File: src/rtl/fraction_multiplication_pkg.sv
// Shared widths, FSM state type and saturation value for the Q0.3 x Q0.3 fraction multiplier.
package fraction_multiplication_pkg;

  localparam int OPW = 4;
  localparam int PW  = 7;

  typedef enum logic [0:0] {
    IDLE = 1'b0,
    CALC = 1'b1
  } state_e;

  localparam logic [PW-1:0] PROD_MAX = 7'h3F;

endpackage

File: src/rtl/fraction_multiplication_addsub.sv
// Accumulator update: adds the sign-extended multiplicand, or subtracts it on the sign-bit step.
module frac_addsub
  import fraction_multiplication_pkg::*;
(
  input  logic [OPW:0]   a_i,
  input  logic [OPW-1:0] c_i,
  input  logic           is_last_i,
  output logic [OPW:0]   sum_o
);

  logic [OPW:0] c_ext;

  assign c_ext = {c_i[OPW-1], c_i};
  assign sum_o = is_last_i ? (a_i - c_ext) : (a_i + c_ext);

endmodule

File: src/rtl/fraction_multiplication.sv
// Sequential add-and-shift two's-complement fraction multiplier, Q0.3 x Q0.3 -> Q0.6.
// state | meaning
// IDLE  | waiting for St, operands captured on the start edge
// CALC  | four add/shift steps, last one subtracts for the sign-bit weight
module fraction_multiplication
  import fraction_multiplication_pkg::*;
(
  input  logic           CLK,
  input  logic           St,
  input  logic [OPW-1:0] Mplier,
  input  logic [OPW-1:0] Mcand,
  output logic [PW-1:0]  Product,
  output logic           Done,
  input  logic           RSTN
);

  state_e         state_q;
  logic [OPW:0]   a_q, a_d;
  logic [OPW-1:0] b_q, b_d;
  logic [OPW-1:0] c_q;
  logic [1:0]     cnt_q;
  logic [PW-1:0]  product_q;
  logic           done_q;

  logic           is_last;
  logic [OPW:0]   sum;
  logic [OPW:0]   acc;
  logic [7:0]     prod_full;
  logic [PW-1:0]  prod_sat;

  assign is_last = (cnt_q == 2'd3);

  frac_addsub u_addsub (
    .a_i       (a_q),
    .c_i       (c_q),
    .is_last_i (is_last),
    .sum_o     (sum)
  );

  always_comb begin
    acc       = b_q[0] ? sum : a_q;
    a_d       = {acc[OPW], acc[OPW:1]};
    b_d       = {acc[0], b_q[OPW-1:1]};
    // {A[3:0],B} after the final shift is exactly {acc, B[3:1]}
    prod_full = {acc, b_q[OPW-1:1]};
    // Only -1 x -1 reaches +1.0, visible as bit 7 disagreeing with bit 6
    prod_sat  = (prod_full[7] != prod_full[6]) ? PROD_MAX : prod_full[PW-1:0];
  end

  always_ff @(posedge CLK) begin
    if (!RSTN) begin
      state_q   <= IDLE;
      a_q       <= '0;
      b_q       <= '0;
      c_q       <= '0;
      cnt_q     <= '0;
      product_q <= '0;
      done_q    <= 1'b0;
    end else begin
      unique case (state_q)
        IDLE: begin
          done_q <= 1'b0;
          if (St) begin
            a_q     <= '0;
            b_q     <= Mplier;
            c_q     <= Mcand;
            cnt_q   <= '0;
            state_q <= CALC;
          end
        end
        CALC: begin
          a_q   <= a_d;
          b_q   <= b_d;
          cnt_q <= cnt_q + 2'd1;
          if (is_last) begin
            product_q <= prod_sat;
            done_q    <= 1'b1;
            state_q   <= IDLE;
          end
        end
      endcase
    end
  end

  assign Product = product_q;
  assign Done    = done_q;

endmodule

File: config.mk
export PLATFORM = ihp-sg13g2
export DESIGN_NAME = fraction_multiplication
export DESIGN_NICKNAME = d
export VERILOG_FILES = /design/src/rtl/fraction_multiplication_pkg.sv /design/src/rtl/fraction_multiplication_addsub.sv /design/src/rtl/fraction_multiplication.sv
export SDC_FILE = /design/constraint.sdc
export NUM_CORES = 1
export LEC_CHECK = 0
export ABC_AREA = 1
export BUFFER_PORTS_ARGS = -buffer_cell sg13g2_buf_2
export CAP_MARGIN = 20
export CORE_AREA = 18 18 92 95
export CTS_BUF_LIST = sg13g2_buf_8
export CTS_CLUSTER_SIZE = 7
export DETAILED_ROUTE_END_ITERATION = 8
export DIE_AREA = 0 0 110 113
export PLACE_DENSITY = 0.61
export SYNTH_ARGS = -nofsm -noshare
export SYNTH_HDL_FRONTEND = slang
export SYNTH_SLANG_ARGS = --single-unit
File: constraint.sdc
create_clock -name CLK -period 2.9 [get_ports CLK]
set_input_delay 0.145 -clock CLK [delete_from_list [all_inputs] [get_ports CLK]]
set_output_delay 0.145 -clock CLK [all_outputs]
set_load 0.05 [all_outputs]
==> results list, run 1 <==
- Outcome: finished, final reports clean
- Along the worst path, the maximum fanout reaches 7.
- Crit path launch: c_q[0]$_SDFFE_PN0P_
- Number of sinks handled by clock tree synthesis: 23
- The final-report max-slew violation count was 0.
- First-pass GRT wire length: 6.59 mm
* Clock tree from TritonCTS: done
* Standard cell with the maximum stage delay on the critical path: dfrbpq_1
- The cell count after synthesis came out at 166.
* Post-CTS Setup Repair Bufs: 0
- Deepest level of the CTS H-tree: 2
* Share of the clock period used by the worst path after layout: between 50% and 60%
* Worst Setup Start Kind: register
* Total CTS buffers: 5
- For this design the ratio of total power to cell area is approximately 280 mW/mm².
- For this design the total switching power over the nets is 159 µW.
* Category of cells accounting for the largest share of critical-path delay: simple AND/OR/NAND/NOR gates
- Between clock sinks in the finished design, the worst skew comes to around 0.0042 ns.
* Series of cell instances along the critical path: inv_1 -> nand2_1 -> nand3_1 -> nand2_2 -> xor2_1 -> o21ai_1 -> nand2_1 -> nand2_2 -> nand2_2 -> nand3_1 -> nor2b_2 -> nor2_2 -> nand2_2 -> nand2_2
- Across the run, the number of max-cap violations was 0.
* Internal Pwr Total: approximately 630 µW
- Across all hold checks on the routed design, the worst slack comes to 0.164 ns.
- For this run, the number of Yosys warnings is 1.
* Number of buffers on the longest clock path: 2
* Proportion of synthesized chip area in sequential cells: 47.6%
- After the last flow step, the layout net total stands at 225.
* Area growth, synth to finish: 18.1%
* Final setup violation count: 0
* Vias in the first global route: ~1,100
* Worst endpoint data arrival time: 1.55 ns
* Vias after detailed routing: 1,136
- Clock Power Share: 26.2%
- In the routed design, unresolved DRC markers number 0.
- The most numerous cell type found on the critical path is nand2_2.
- CTS resizes: 0
- A synthesized cell averages 14.3 µm².
- For the worst-skew pair, the clock arrives at the later sink with an insertion delay of 0.14 ns.
- The analysis attributes to cell leakage a power of 0.184 µW.
* Worst vdd ir: approximately 3.4 mV
* Die height: 113 µm
- Xor/xnor cell area share of the yosys netlist: 3.06%
- Summed instance area of the synthesized netlist: 0.00237 mm²
* Core Rows: 20
- Sequential share of power: 59.0%
- The core region is 0.00555 mm².
* Via/cell ratio: roughly 5.3
- Together, buffers and inverters on the worst path number 1.
* Headroom to the max-slew limit: 89.7%
* Initial standard-cell utilization of the core: roughly 43%
* Filler-free cell count of the finished design: 213
- The count of final hold-check violations was 0.
* Number of max-fanout violations in the final report: 0
- Hpwl dp: between 3 and 4 mm
- The count of nets left with antenna violations once routing finished came out at 0.
- The die covers around 0.012 mm².
- Cell at the root of the clock tree: buf_8
- Routability-driven placement finished with a final weighted congestion of 0.486.
- Leaving out fill and tap cells, the most frequent cells in the layout are 24 x inv_1, 23 x dfrbpq_1, 23 x tiehi.
- CTS Hold Buffers Added: 0
- Compound-Gate Fraction of Synth Area: between 10% and 20%
* IO buf count: 18
- The die is 110 µm wide.
- The worst path in the final design needs a cycle of approximately 1.5 ns, including I/O delays and setup.
- For this block, the initial DRC count from the detailed router was 46.
* Relative contribution of combinational cells to total power: 14.8%
* Sequential cell area in the final layout: 0.00113 mm²
- Summed over all layers, the global routing overflow is 0.
* I/O pin count: 19
- The worst setup path is of the register to register kind.
- Required time worst endpoint: 2.92 ns
* Register bit count reported by yosys: 23
- Simple-gate portion of the synthesized area: between 20% and 30%
- After filler insertion, the fill cell instance count of the layout stands at between 300 and 400.
* Kind of path behind the tightest hold check: input port to register
- Pin count of the biggest net entering global routing: 9
- After clock tree synthesis, the clock-pin slew on the worst setup and hold paths is 0.03 ns.
- All-layer global routing usage: under 10%
* Sw Share: slightly above 20%
- Commonest non-fill, non-tap cell in the layout: inv_1
* Instance count after placement with tap cells included: approximately 210
- Share of synthesized area spent on multiplexers: 0%
- # diodes: 0
- The startpoint identified for the worst hold timing path is Mcand[0].
* Fin Setup TNS: 0 ns
* Worst path max stage delay: 0.23 ns
* Combined area of the multi-input logic cells: 0.00104 mm²
- For this run, the detailed router's first-pass iteration total came to 4.
- Setup repair after global routing missed its margin: false
* Fmax: between 600 and 700 MHz
- Dividing the detail-routed wire length by the instance count gives 18.8 µm.
- Unique cell type count in the Yosys netlist: 24
- During tapcell insertion the tool placed 0 well taps.
- Of the cells placed in the final design, the portion with a size suffix greater than 1 is 16.9%.
* Initial antenna violation count: 0
* Slew at the pin closest to its max-slew limit: 0.259 ns
- After synthesis, the largest family of logic cells by area is simple AND/OR/NAND/NOR gates.
- FF-to-FF Start: c_q[0]$_SDFFE_PN0P_
- The worst setup path is captured at a register.
- Drt total wl: 4.00 mm
==> cell usage after synthesis, drive strengths merged <==
library cell,instances,area (µm²)
dlygate4sd1,1,14.5
nor2b,12,116
buf,4,45.4
nor2,11,83.5
nand2,29,240
nor3,7,63.5
dfrbpq,23,1130
inv,24,132
xnor2,4,58.1
tiehi,1,7.26
a21oi,21,196
a21o,1,12.7
a22oi,2,21.7
a221oi,2,29.0
nand2b,1,9.07
o21ai,13,118
xor2,1,14.5
nand3,9,81.6
==> registers in the layout, indices dropped and copies added, names as in the netlist <==
signal and cells:
b_q 4, state_q 1, a_q 4, c_q 4
Done 1, Product 7, cnt_q 2
==> layer usage <==
layer / global-route usage (%) / routed length (µm)
Metal2: 13.7 / 2310
Metal3: 7.25 / 1580
Metal4: 0 / 119
Metal5: 0 / 0
==> tightest hold or removal path, delay by kind of cell <==
family          cells  cell delay (ns)
compound gates      1             0.05
buf+inv             2             0.09
==> final timing paths <==
kind / end / slack [ns] / cells after the start
setup reg to reg: Product[6]$_SDFFE_PN0P_ / 1.38 / 14
setup / recovery: Product[6]$_SDFFE_PN0P_ / 1.38 / 14
hold reg to reg: Done$_SDFFE_PN0P_ / 0.30 / 2
hold / removal: c_q[0]$_SDFFE_PN0P_ / 0.16 / 3
==> cells by family after synthesis <==
| family | Yosys count |
|---|---|
| buf+inv | 29 |
| simple gates | 69 |
| xor+xnor | 5 |
| other cells | 1 |
| compound gates | 39 |
| flops | 23 |
==> power by group through the flow <==
| stage | registers (µW) | clock network [µW] | logic (µW) |
|---|---|---|---|
| finish | 463 | 206 | 116 |
| global route | 465 | 223 | 130 |
| CTS | 463 | 210 | 116 |
| detailed placement | 467 | 0 | 116 |
| global placement | 466 | 0 | 113 |
| floorplan | 477 | 0 | 79.6 |
==> stage by stage <==
stage          area [µm²]  util (%)  setup slack (ns)  total power (µW)
2_1_floorplan        2530         -              1.60               556
3_3_place_gp         2680      48.2              1.51               580
3_5_place_dp         2680      48.2              1.40               583
4_1_cts              2800      50.4              1.39               790
5_1_grt              2800      50.4              1.22               818
6_report             2800      50.4              1.38               785
==> final cells by class <==
cell class,instances,area share (%)
clock buffer,5,4.21
clock inverter,1,0.194
tie,23,5.96
sequential,23,40.2
multi-input combinational,113,37.3
inverter,24,4.73
timing repair buffer,24,7.39
Power figures use the tool's default switching activity.
==> inputs of run 2 (changes only) <==
- ABC_AREA: 1 -> 0
- CORE_AREA: 18 18 92 95 -> 18 18 97 100
- DIE_AREA: 0 0 110 113 -> 0 0 115 118
- PLACE_DENSITY: 0.61 -> 0.6
- clock period: 2.9 -> 1.57 ns (I/O delays scaled with it)
==> run 2 against run 1 <==
Against the previous run:
- die area rose by 9.2%
- sequential power rose by 81%
- utilization fell by 1.4 points
- hold slack got worse by 0.057 ns
- critical path type unchanged
- flip-flop and latch count did not move
- total power rose by 75%
- final cell count rose by 8.5%
- design area rose by 9.5%
- non-clock buffer count rose by 7
==> results list, run 2 <==
- Outcome: finished, final reports clean (unchanged).
* Worst path max stage delay: 0.23 ns (about the same)
- The number of antenna repair diodes is 0 (unchanged).
* Initial antenna violation count: 0 (unchanged)
- Standard cell with the maximum stage delay on the critical path: dfrbpq_1 (unchanged)
* Area growth, synth to finish: 14.9% (was 18.1%)
- The kind of start point of the critical path was a register (unchanged).
* Slew at the pin closest to its max-slew limit: 0.264 ns (was 0.259 ns)
- The initial core utilization is 42.7% (about the same).
- Leading cell types in the layout, fill and taps excluded: 23 x tiehi, 22 x dfrbpq_1, 21 x o21ai_1 (was 24 x inv_1, 23 x dfrbpq_1, 23 x tiehi).
- The part of the total power dissipated in the clock network is 28.4% (was 26.2%).
* Areal power density over the cells: 447 mW/mm² (was 281 mW/mm²)
- Instance count after placement with tap cells included: 223 (was 207)
- The leading area contributor after synthesis is dfrbpq_1 (unchanged).
- Number of buffers on the longest clock path: 2 (unchanged)
- Remaining design rule violation count: 0 (unchanged)
* Final nets: 243 (was 225)
- The total chip power came to 1370 µW (was 785 µW).
- Via/cell ratio: 5.81 (was 5.33)
- The sequential share of power is 61.0% (was 59.0%).
- Drt total wl: 4.73 mm (was 4.00 mm)
- Average cell area after synthesis: 14.6 µm² (was 14.3 µm²)
* I/O pin count: 19 (unchanged)
* Leak: 0.209 µW (was 0.184 µW)
- Sw Share: 18.4% (was 20.2%)
- Most common flop cell mapped by yosys: dfrbpq_1 (unchanged)
- The number of warnings reported in the yosys synthesis log is 1 (unchanged).
* Area of the core: 0.00625 mm² (was 0.00555 mm²)
* Register bit count reported by yosys: 23 (unchanged)
- The worst supply voltage drop on vdd is 5.49 mV (was 3.35 mV).
- Logic depth of the worst register-to-register path: 9 (was 14)
- IO buf count: 18 (unchanged)
* Total CTS buffers: 5 (unchanged)
* Fraction of layout cells with a size suffix above 1: 14.3% (was 16.9%)
- The pin count of the biggest net entering global routing came to 9 (unchanged).
* Reg-to-reg endpoint: Product[6]$_SDFFE_PN0P_ (unchanged)
* Required time worst endpoint: 1.60 ns (was 2.92 ns)
- The fraction of power consumed by combinational cells is 10.6% (was 14.8%).
- The number of H-tree levels came to 2 (unchanged).
* Reg-to-reg slack, setup: 0.13 ns (was 1.38 ns)
- The total buffers and inverters traversed by the critical path was 1 (unchanged).
- The routed length on Metal2 was 2.51 mm (was 2.31 mm).
* FF-to-FF Start: c_q[1]$_SDFFE_PN0P_ (was c_q[0]$_SDFFE_PN0P_)
- Critical path type: register to register (unchanged)
- Critical path destination: Product[6]$_SDFFE_PN0P_ (unchanged)
- The number of cells on the critical path is 9 (was 14).
- The total negative setup slack was 0 ns (unchanged).
- The chip width was 115 µm (was 110 µm).
* Sequential cell area in the final layout: 0.00113 mm² (about the same)
* Reported net switching power: 253 µW (was 159 µW)
- The final critical delay including setup and external delays was 1.44 ns (was 1.52 ns).
- Combined area of the multi-input logic cells: 0.00133 mm² (was 0.00104 mm²)
- The inserted tap cell count was 0 (unchanged).
* First-pass detailed-route iteration total: 4 (unchanged)
* Filler instances: 380 (was 336)
- Clock tree from TritonCTS: done (unchanged)
- The first-pass GRT wire length came to 8.23 mm (was 6.59 mm).
- The full die area is 0.0136 mm² (was 0.0124 mm²).
- Synth top area cells: dfrbpq_1 42%, o21ai_1 7.1%, nand2_1 5.4% (was dfrbpq_1 48%, a21oi_1 7.7%, nand2_1 6.4%).
- The post-CTS clock slew at the launch and capture registers of the worst setup and hold paths was 0.03 ns (about the same).
- The weighted congestion at the end of routability-driven global placement was 0.475 (was 0.486).
- Unique cell type count in the Yosys netlist: 32 (was 24)
- The internal power of the cells is 1120 µW (was 626 µW).
* Headroom to the max-slew limit: 89.5% (was 89.7%)
* Worst endpoint data arrival time: 1.47 ns (was 1.55 ns)
- Number of sinks handled by clock tree synthesis: 23 (unchanged)
- Setup repair after global routing missed its margin: false (unchanged).
- The gate family responsible for the most delay along the worst path was compound AO/OA/AOI/OAI gates (was simple AND/OR/NAND/NOR gates).
- The portion of synthesized cell area occupied by the leading cell type came to 42.2% (was 47.6%).
- The max-fanout violation count came to 0 (unchanged).
- The leading cell type in the layout, fill and taps excluded is tiehi (was inv_1).
- Summed instance area of the synthesized netlist: 0.00267 mm² (was 0.00237 mm²)
* Critical path endpoint category: register (unchanged)
- Maximum fanout count along the critical path: 7 (unchanged)
* All-layer global routing usage: 5.42% (was 4.98%)
* Vias in the first global route: 1,416 (was 1,141)
- Proportion of synthesized chip area in sequential cells: 42.2% (was 47.6%)
- The number of vias after detailed routing was 1,341 (was 1,136).
* Series of cell instances along the critical path: buf_1 -> nor2b_1 -> nor3_1 -> o21ai_1 -> nand2_1 -> a21oi_2 -> mux2_2 -> a221oi_1 -> nand2b_1 (was inv_1 -> nand2_1 -> nand3_1 -> nand2_2 -> xor2_1 -> o21ai_1 -> nand2_1 -> nand2_2 -> nand2_2 -> nand3_1 -> nor2b_2 -> nor2_2 -> nand2_2 -> nand2_2)
* Wire length on Metal3: 2.03 mm (was 1.58 mm)
- Filler-free cell count of the finished design: 231 (was 213)
- The number of instances in the synthesized netlist came to 183 (was 166).
- The startpoint of the worst setup timing path is c_q[1]$_SDFFE_PN0P_ (was c_q[0]$_SDFFE_PN0P_).
- Commonest cells in the synthesized netlist: 23 x dfrbpq_1, 21 x o21ai_1, 20 x nand2_1 (was 23 x dfrbpq_1, 23 x inv_1, 21 x nand2_1)
* Total grt overflow: 0 (unchanged)
* Pins Over Slew Limit: 0 (unchanged)
- The source-to-sink clock delay at the later pin of the worst-skew pair was 0.14 ns (about the same).
* Fmax: 694 MHz (was 657 MHz)
* CTS Hold Buffers Added: 0 (unchanged)
- Core Rows: 21 (was 20)
- The detailed-placement wirelength estimate was 3.71 mm (was 3.28 mm).
- The count of final hold-check violations came to 0 (unchanged).
- The reported max-cap violation count was 0 (unchanged).
* Cell at the root of the clock tree: buf_8 (unchanged)
- Die height: 118 µm (was 113 µm)
* Kind of path behind the tightest hold check: input port to register (unchanged)
* Drt first-iter violations: 55 (was 46)
- Remaining antenna violation count: 0 (unchanged)
- The setup skew after layout was 0.00367 ns (was 0.00424 ns).
- The count of final setup violators was 0 (unchanged).
* Most numerous cell in the Yosys netlist: dfrbpq_1
- The amount of wire on Metal4 after detailed routing came to 187 µm (was 119 µm).
* Flip-flop count of the largest register after layout: 7 (unchanged)
- Share of the clock period used by the worst path after layout: 91.8% (was 52.5%)
- Average wire length per cell after detail routing: 20.5 µm (was 18.8 µm)
==> run 2: cell count changes after synthesis, sizes merged, moves of 6 or more <==
cell,before,now
buf,4,11
nor2b,12,6
nand2,29,22
inv,24,11
nand2b,1,7
o21ai,13,21
==> run 2: area by class of cell <==
cell class	count	share of cell area, %
multi-input cells	137	43.3
flip-flops and latches	23	36.8
repair buffers	31	8.46
tie cells	23	5.44
clock buffers	5	3.85
inverters	11	2.01
clock inverters	1	0.178
==> run 2: tightest hold or removal path, stage by stage <==
cell and delay [ns]:
buf_2 0.06, nand2_1 0.03, a21oi_1 0.05
==> run 2: cells by family after synthesis <==
kind of cell           Yosys count  share of synthesized area (%)
AND/OR/NAND/NOR                 79                           25.5
other                            1                          0.272
AO/OA/AOI/OAI                   46                           17.1
flip-flops                      23                           42.2
buffers and inverters           22                           8.02
XOR/XNOR                        10                           5.44
multiplexers                     2                           1.43
==> run 2: worst min path at each step <==
stage,start,to,slack (ns),cells after the start
floorplan,Mcand[0],c_q[0]$_SDFFE_PN0P_,0.18,2
global route,Mcand[3],c_q[3]$_SDFFE_PN0P_,0.11,3
detailed placement,Mcand[0],c_q[0]$_SDFFE_PN0P_,0.26,3
CTS,Mcand[0],c_q[0]$_SDFFE_PN0P_,0.10,3
finish,Mcand[0],c_q[0]$_SDFFE_PN0P_,0.11,3
global placement,Mcand[0],c_q[0]$_SDFFE_PN0P_,0.25,3
==> run 2: stage by stage <==
step	setup slack [ns]	cell area [µm²]	hold WS, ns	utilization (%)
after detailed placement	0.0482	2920	0.258	46.7
after floorplan	0.212	2830	0.184	-
after CTS	0.0358	3040	0.102	48.7
after global placement	0.123	2920	0.249	46.7
final	0.129	3070	0.107	49.1
after global routing	0.00324	3070	0.108	49.1
==> run 2: metal layers <==
| layer | global-route usage [%] | share of wire, % |
|---|---|---|
| Metal2 | 13.3 | 53 |
| Metal3 | 8.52 | 43 |
| Metal4 | 0.306 | 4.0 |
| Metal5 | 0 | 0 |
==> run 2: power groups by stage <==
stage	Clock (µW)	Sequential, µW	Combinational, µW
finish	390	837	145
global route	422	840	163
CTS	399	836	139
detailed placement	0	843	138
global placement	0	843	134
floorplan	0	837	114
==> run 2: what timing repair did <==
action / 4_1_cts / 5_1_grt
resized for setup: 0 / 4
setup endpoints to repair: 0 / 7
setup buffers: 0 / 2
==> inputs of run 3 (changes only) <==
- BUFFER_PORTS_ARGS: -buffer_cell sg13g2_buf_2 -> -buffer_cell sg13g2_buf_4
- GPL_TIMING_DRIVEN: unset -> 0
==> run 3 against run 2 <==
Against the previous run:
- register-to-register slack lost 0.03 ns
- critical path depth grew 1
- critical endpoint unchanged
- critical path type unchanged
- clock power shrank 2%
- design area grew 9.3%
- largest power group unchanged
==> results list, run 3 (synthesis gave the netlist of run 2 again) <==
- The number of vias after detailed routing was 1,375 (was 1,341).
- Setup slack at placement: -0.0718 ns (was 0.0482 ns)
* Final RePlAce weighted congestion: 0.481 (was 0.475)
- Instance count after placement with tap cells included: 231 (was 223)
* Initial standard-cell utilization of the core: 42.7% (unchanged)
- The detailed-placement wirelength estimate is 3.93 mm (was 3.71 mm).
* Critical path type: register to register (unchanged)
- The net switching power is 255 µW (was 253 µW).
- Area of the core: 0.00625 mm² (unchanged)
- Worst vdd ir: 3.37 mV (was 5.49 mV)
- Required time worst endpoint: 1.59 ns (was 1.60 ns)
- Final setup violation count: 0 (unchanged)
- The path class of the lowest-slack min-delay path is input port to register (unchanged).
- The area growth from synthesis to final layout is 25.6% (was 14.9%).
- The final-report max-slew violation count came to 0 (unchanged).
* Critical path endpoint category: register (unchanged)
- Remaining antenna violation count: 0 (unchanged)
* Horiz. Die Dim: 115 µm (unchanged)
* Number of buffer and inverter instances along the worst setup path: 3 (was 1)
- Drt total wl: 5.08 mm (was 4.73 mm)
- Total stage count of the critical path: 10 (was 9)
- WHS Path Cells: 3 (unchanged)
- Die height: 118 µm (unchanged)
* Clock Latency Late Sink: 0.14 ns (about the same)
* IO buf count: 17 (was 18)
- The setup skew after layout was 0.00190 ns (was 0.00367 ns).
* Max-cap check violation count: 0 (unchanged)
* Series of cell instances along the critical path: buf_4 -> buf_8 -> a221oi_1 -> o21ai_1 -> nand3_1 -> buf_4 -> a21oi_2 -> mux2_2 -> a221oi_1 -> nand2b_1 (was buf_1 -> nor2b_1 -> nor3_1 -> o21ai_1 -> nand2_1 -> a21oi_2 -> mux2_2 -> a221oi_1 -> nand2b_1)
* CTS Hold Buffers Added: 0 (unchanged)
- Flip-flop count of the largest register after layout: 7 (unchanged)
- The number of H-tree levels was 2 (unchanged).
* Number of buffers on the longest clock path: 2 (unchanged)
- Tap cell count: 0 (unchanged)
- The pin count of the biggest net entering global routing came to 9 (unchanged).
- The path depth of the worst reg2reg path was 10 (was 9).
* First-pass GRT wire length: 8.47 mm (was 8.23 mm)
- Average wire length per cell after detail routing: 21.1 µm (was 20.5 µm)
- Standard cell with the maximum stage delay on the critical path: mux2_2 (was dfrbpq_1)
- Number of max-fanout violations in the final report: 0 (unchanged)
- The final cell count without fillers is 241 (was 231).
* Filler instances: 390 (was 380)
* Core Rows: 21 (unchanged)
- The slew at the pin closest to its max-slew limit was 0.258 ns (was 0.264 ns).
* Sequential cell area in the final layout: 0.00113 mm² (about the same)
- Clock Power Share: 27.5% (was 28.4%)
* Remaining design rule violation count: 0 (unchanged)
* Final nets: 253 (was 243)
- The largest stage delay on the critical path came to 0.21 ns (was 0.23 ns).
- The via count normalized by instance count was 5.71 (was 5.81).
* Worst Setup Start Kind: register (unchanged)
- Internal Pwr Total: 1140 µW (was 1120 µW)
* Vias in the first global route: 1,389 (was 1,416)
- The critical-path maximum fanout came to 8 (was 7).
- The power density normalized to cell area came to 417 mW/mm² (was 447 mW/mm²).
- The leading cell type in the layout, fill and taps excluded was tiehi (unchanged).
* Worst endpoint data arrival time: 1.49 ns (was 1.47 ns)
- The gate family responsible for the most delay along the worst path was compound AO/OA/AOI/OAI gates (unchanged).
* Sw Share: 18.2% (was 18.4%)
- The full die area came to 0.0136 mm² (unchanged).
- The number of sinks driven by the clock tree is 23 (unchanged).
- Sequential share of power: 59.7% (was 61.0%)
* First-pass detailed-route iteration total: 4 (unchanged)
* Fmax: 680 MHz (was 694 MHz)
- The final critical delay including setup and external delays came to 1.47 ns (was 1.44 ns).
* Total grt overflow: 0 (unchanged)
- Fraction of layout cells with a size suffix above 1: 18.3% (was 14.3%)
- Total CTS buffers: 5 (unchanged)
* Combined area of the multi-input logic cells: 0.00134 mm² (was 0.00133 mm²)
- The post-CTS clock slew at the launch and capture registers of the worst setup and hold paths came to 0.03 ns (about the same).
* # diodes: 0 (unchanged)
* Cell at the root of the clock tree: buf_8 (unchanged)
- Clock tree from TritonCTS: done (unchanged)
- The static leakage was 0.195 µW (was 0.209 µW).
* Share of the clock period used by the worst path after layout: 93.7% (was 91.8%)
* All-layer global routing usage: 5.55% (was 5.42%)
- The final worst slack came to 0.0990 ns (was 0.129 ns).
* Initial antenna violation count: 0 (unchanged)
- The count of pins on the block boundary is 19 (unchanged).
- Outcome: finished, final reports clean (unchanged)
* Relative contribution of combinational cells to total power: 12.8% (was 10.6%)
- The headroom to the max-slew limit is 89.7% (was 89.5%).
- The count of final hold-check violations came to 0 (unchanged).
- Leading cell types in the layout, fill and taps excluded: 23 x tiehi, 21 x dfrbpq_1, 21 x buf_4, 21 x o21ai_1, 19 x nand2_1 (was 23 x tiehi, 22 x dfrbpq_1, 21 x o21ai_1).
* Drt first-iter violations: 123 (was 55)
-- run 3: worst reg2reg max path, stage delays in order (launching register included) --
cell and delay, ns:
dfrbpq_1 0.17, buf_4 0.09, buf_8 0.08, a221oi_1 0.09, o21ai_1 0.16, nand3_1 0.10, buf_4 0.11, a21oi_2 0.10
mux2_2 0.21, a221oi_1 0.15, nand2b_1 0.10
-- run 3: worst paths after layout --
check / startpoint / to / slack (ns)
min: RSTN / Product[4]$_SDFFE_PN0P_ / 0.10
max reg2reg: a_q[1]$_SDFFE_PN0P_ / Product[6]$_SDFFE_PN0P_ / 0.1
min reg2reg: Done$_SDFFE_PN0P_ / Done$_SDFFE_PN0P_ / 0.29
max: a_q[1]$_SDFFE_PN0P_ / Product[6]$_SDFFE_PN0P_ / 0.1
-- run 3: area by class of cell --
cell class                      instances  share of cell area, %
Multi-Input combinational cell        137                   39.8
Sequential cell                        23                   33.7
Timing Repair Buffer                   31                   12.1
Tie cell                               23                   4.98
Buffer                                 10                   3.84
Clock buffer                            5                   3.52
Inverter                               11                   1.84
Clock inverter                          1                  0.162
-- run 3: power by group through the flow --
stage	logic [µW]	clock network [µW]	registers, µW
2_1_floorplan	114	0	837
6_report	179	384	834
4_1_cts	167	397	833
3_5_place_dp	158	0	840
5_1_grt	199	421	836
3_3_place_gp	149	0	839
-- run 3: stage by stage --
step / util (%) / instance area [µm²] / hold WS [ns] / setup TNS, ns / total power, µW
2_1_floorplan: - / 2830 / 0.184 / 0 / 951
3_3_place_gp: 49.2 / 3080 / 0.250 / 0 / 988
3_5_place_dp: 50.3 / 3140 / 0.245 / -0.0718 / 998
4_1_cts: 52.7 / 3290 / 0.0935 / 0 / 1400
5_1_grt: 53.7 / 3350 / 0.101 / -0.0141 / 1460
6_report: 53.7 / 3350 / 0.102 / 0 / 1400
-- run 3: per-layer routing --
layer / global-route usage [%] / wire length, µm / vias up / share of wire, %
Metal5: 0 / 2 / - / 0.039
Metal4: 0 / 165 / 2 / 3.2
Metal3: 8.30 / 2020 / 37 / 40
Metal2: 14.5 / 2890 / 605 / 57
Metal1: - / - / 731 / -
-- run 3: what timing repair did --
action	CTS	global route
gates resized for setup	3	11
setup buffers	2	3
setup endpoints to repair	2	8
pin swaps	2	7
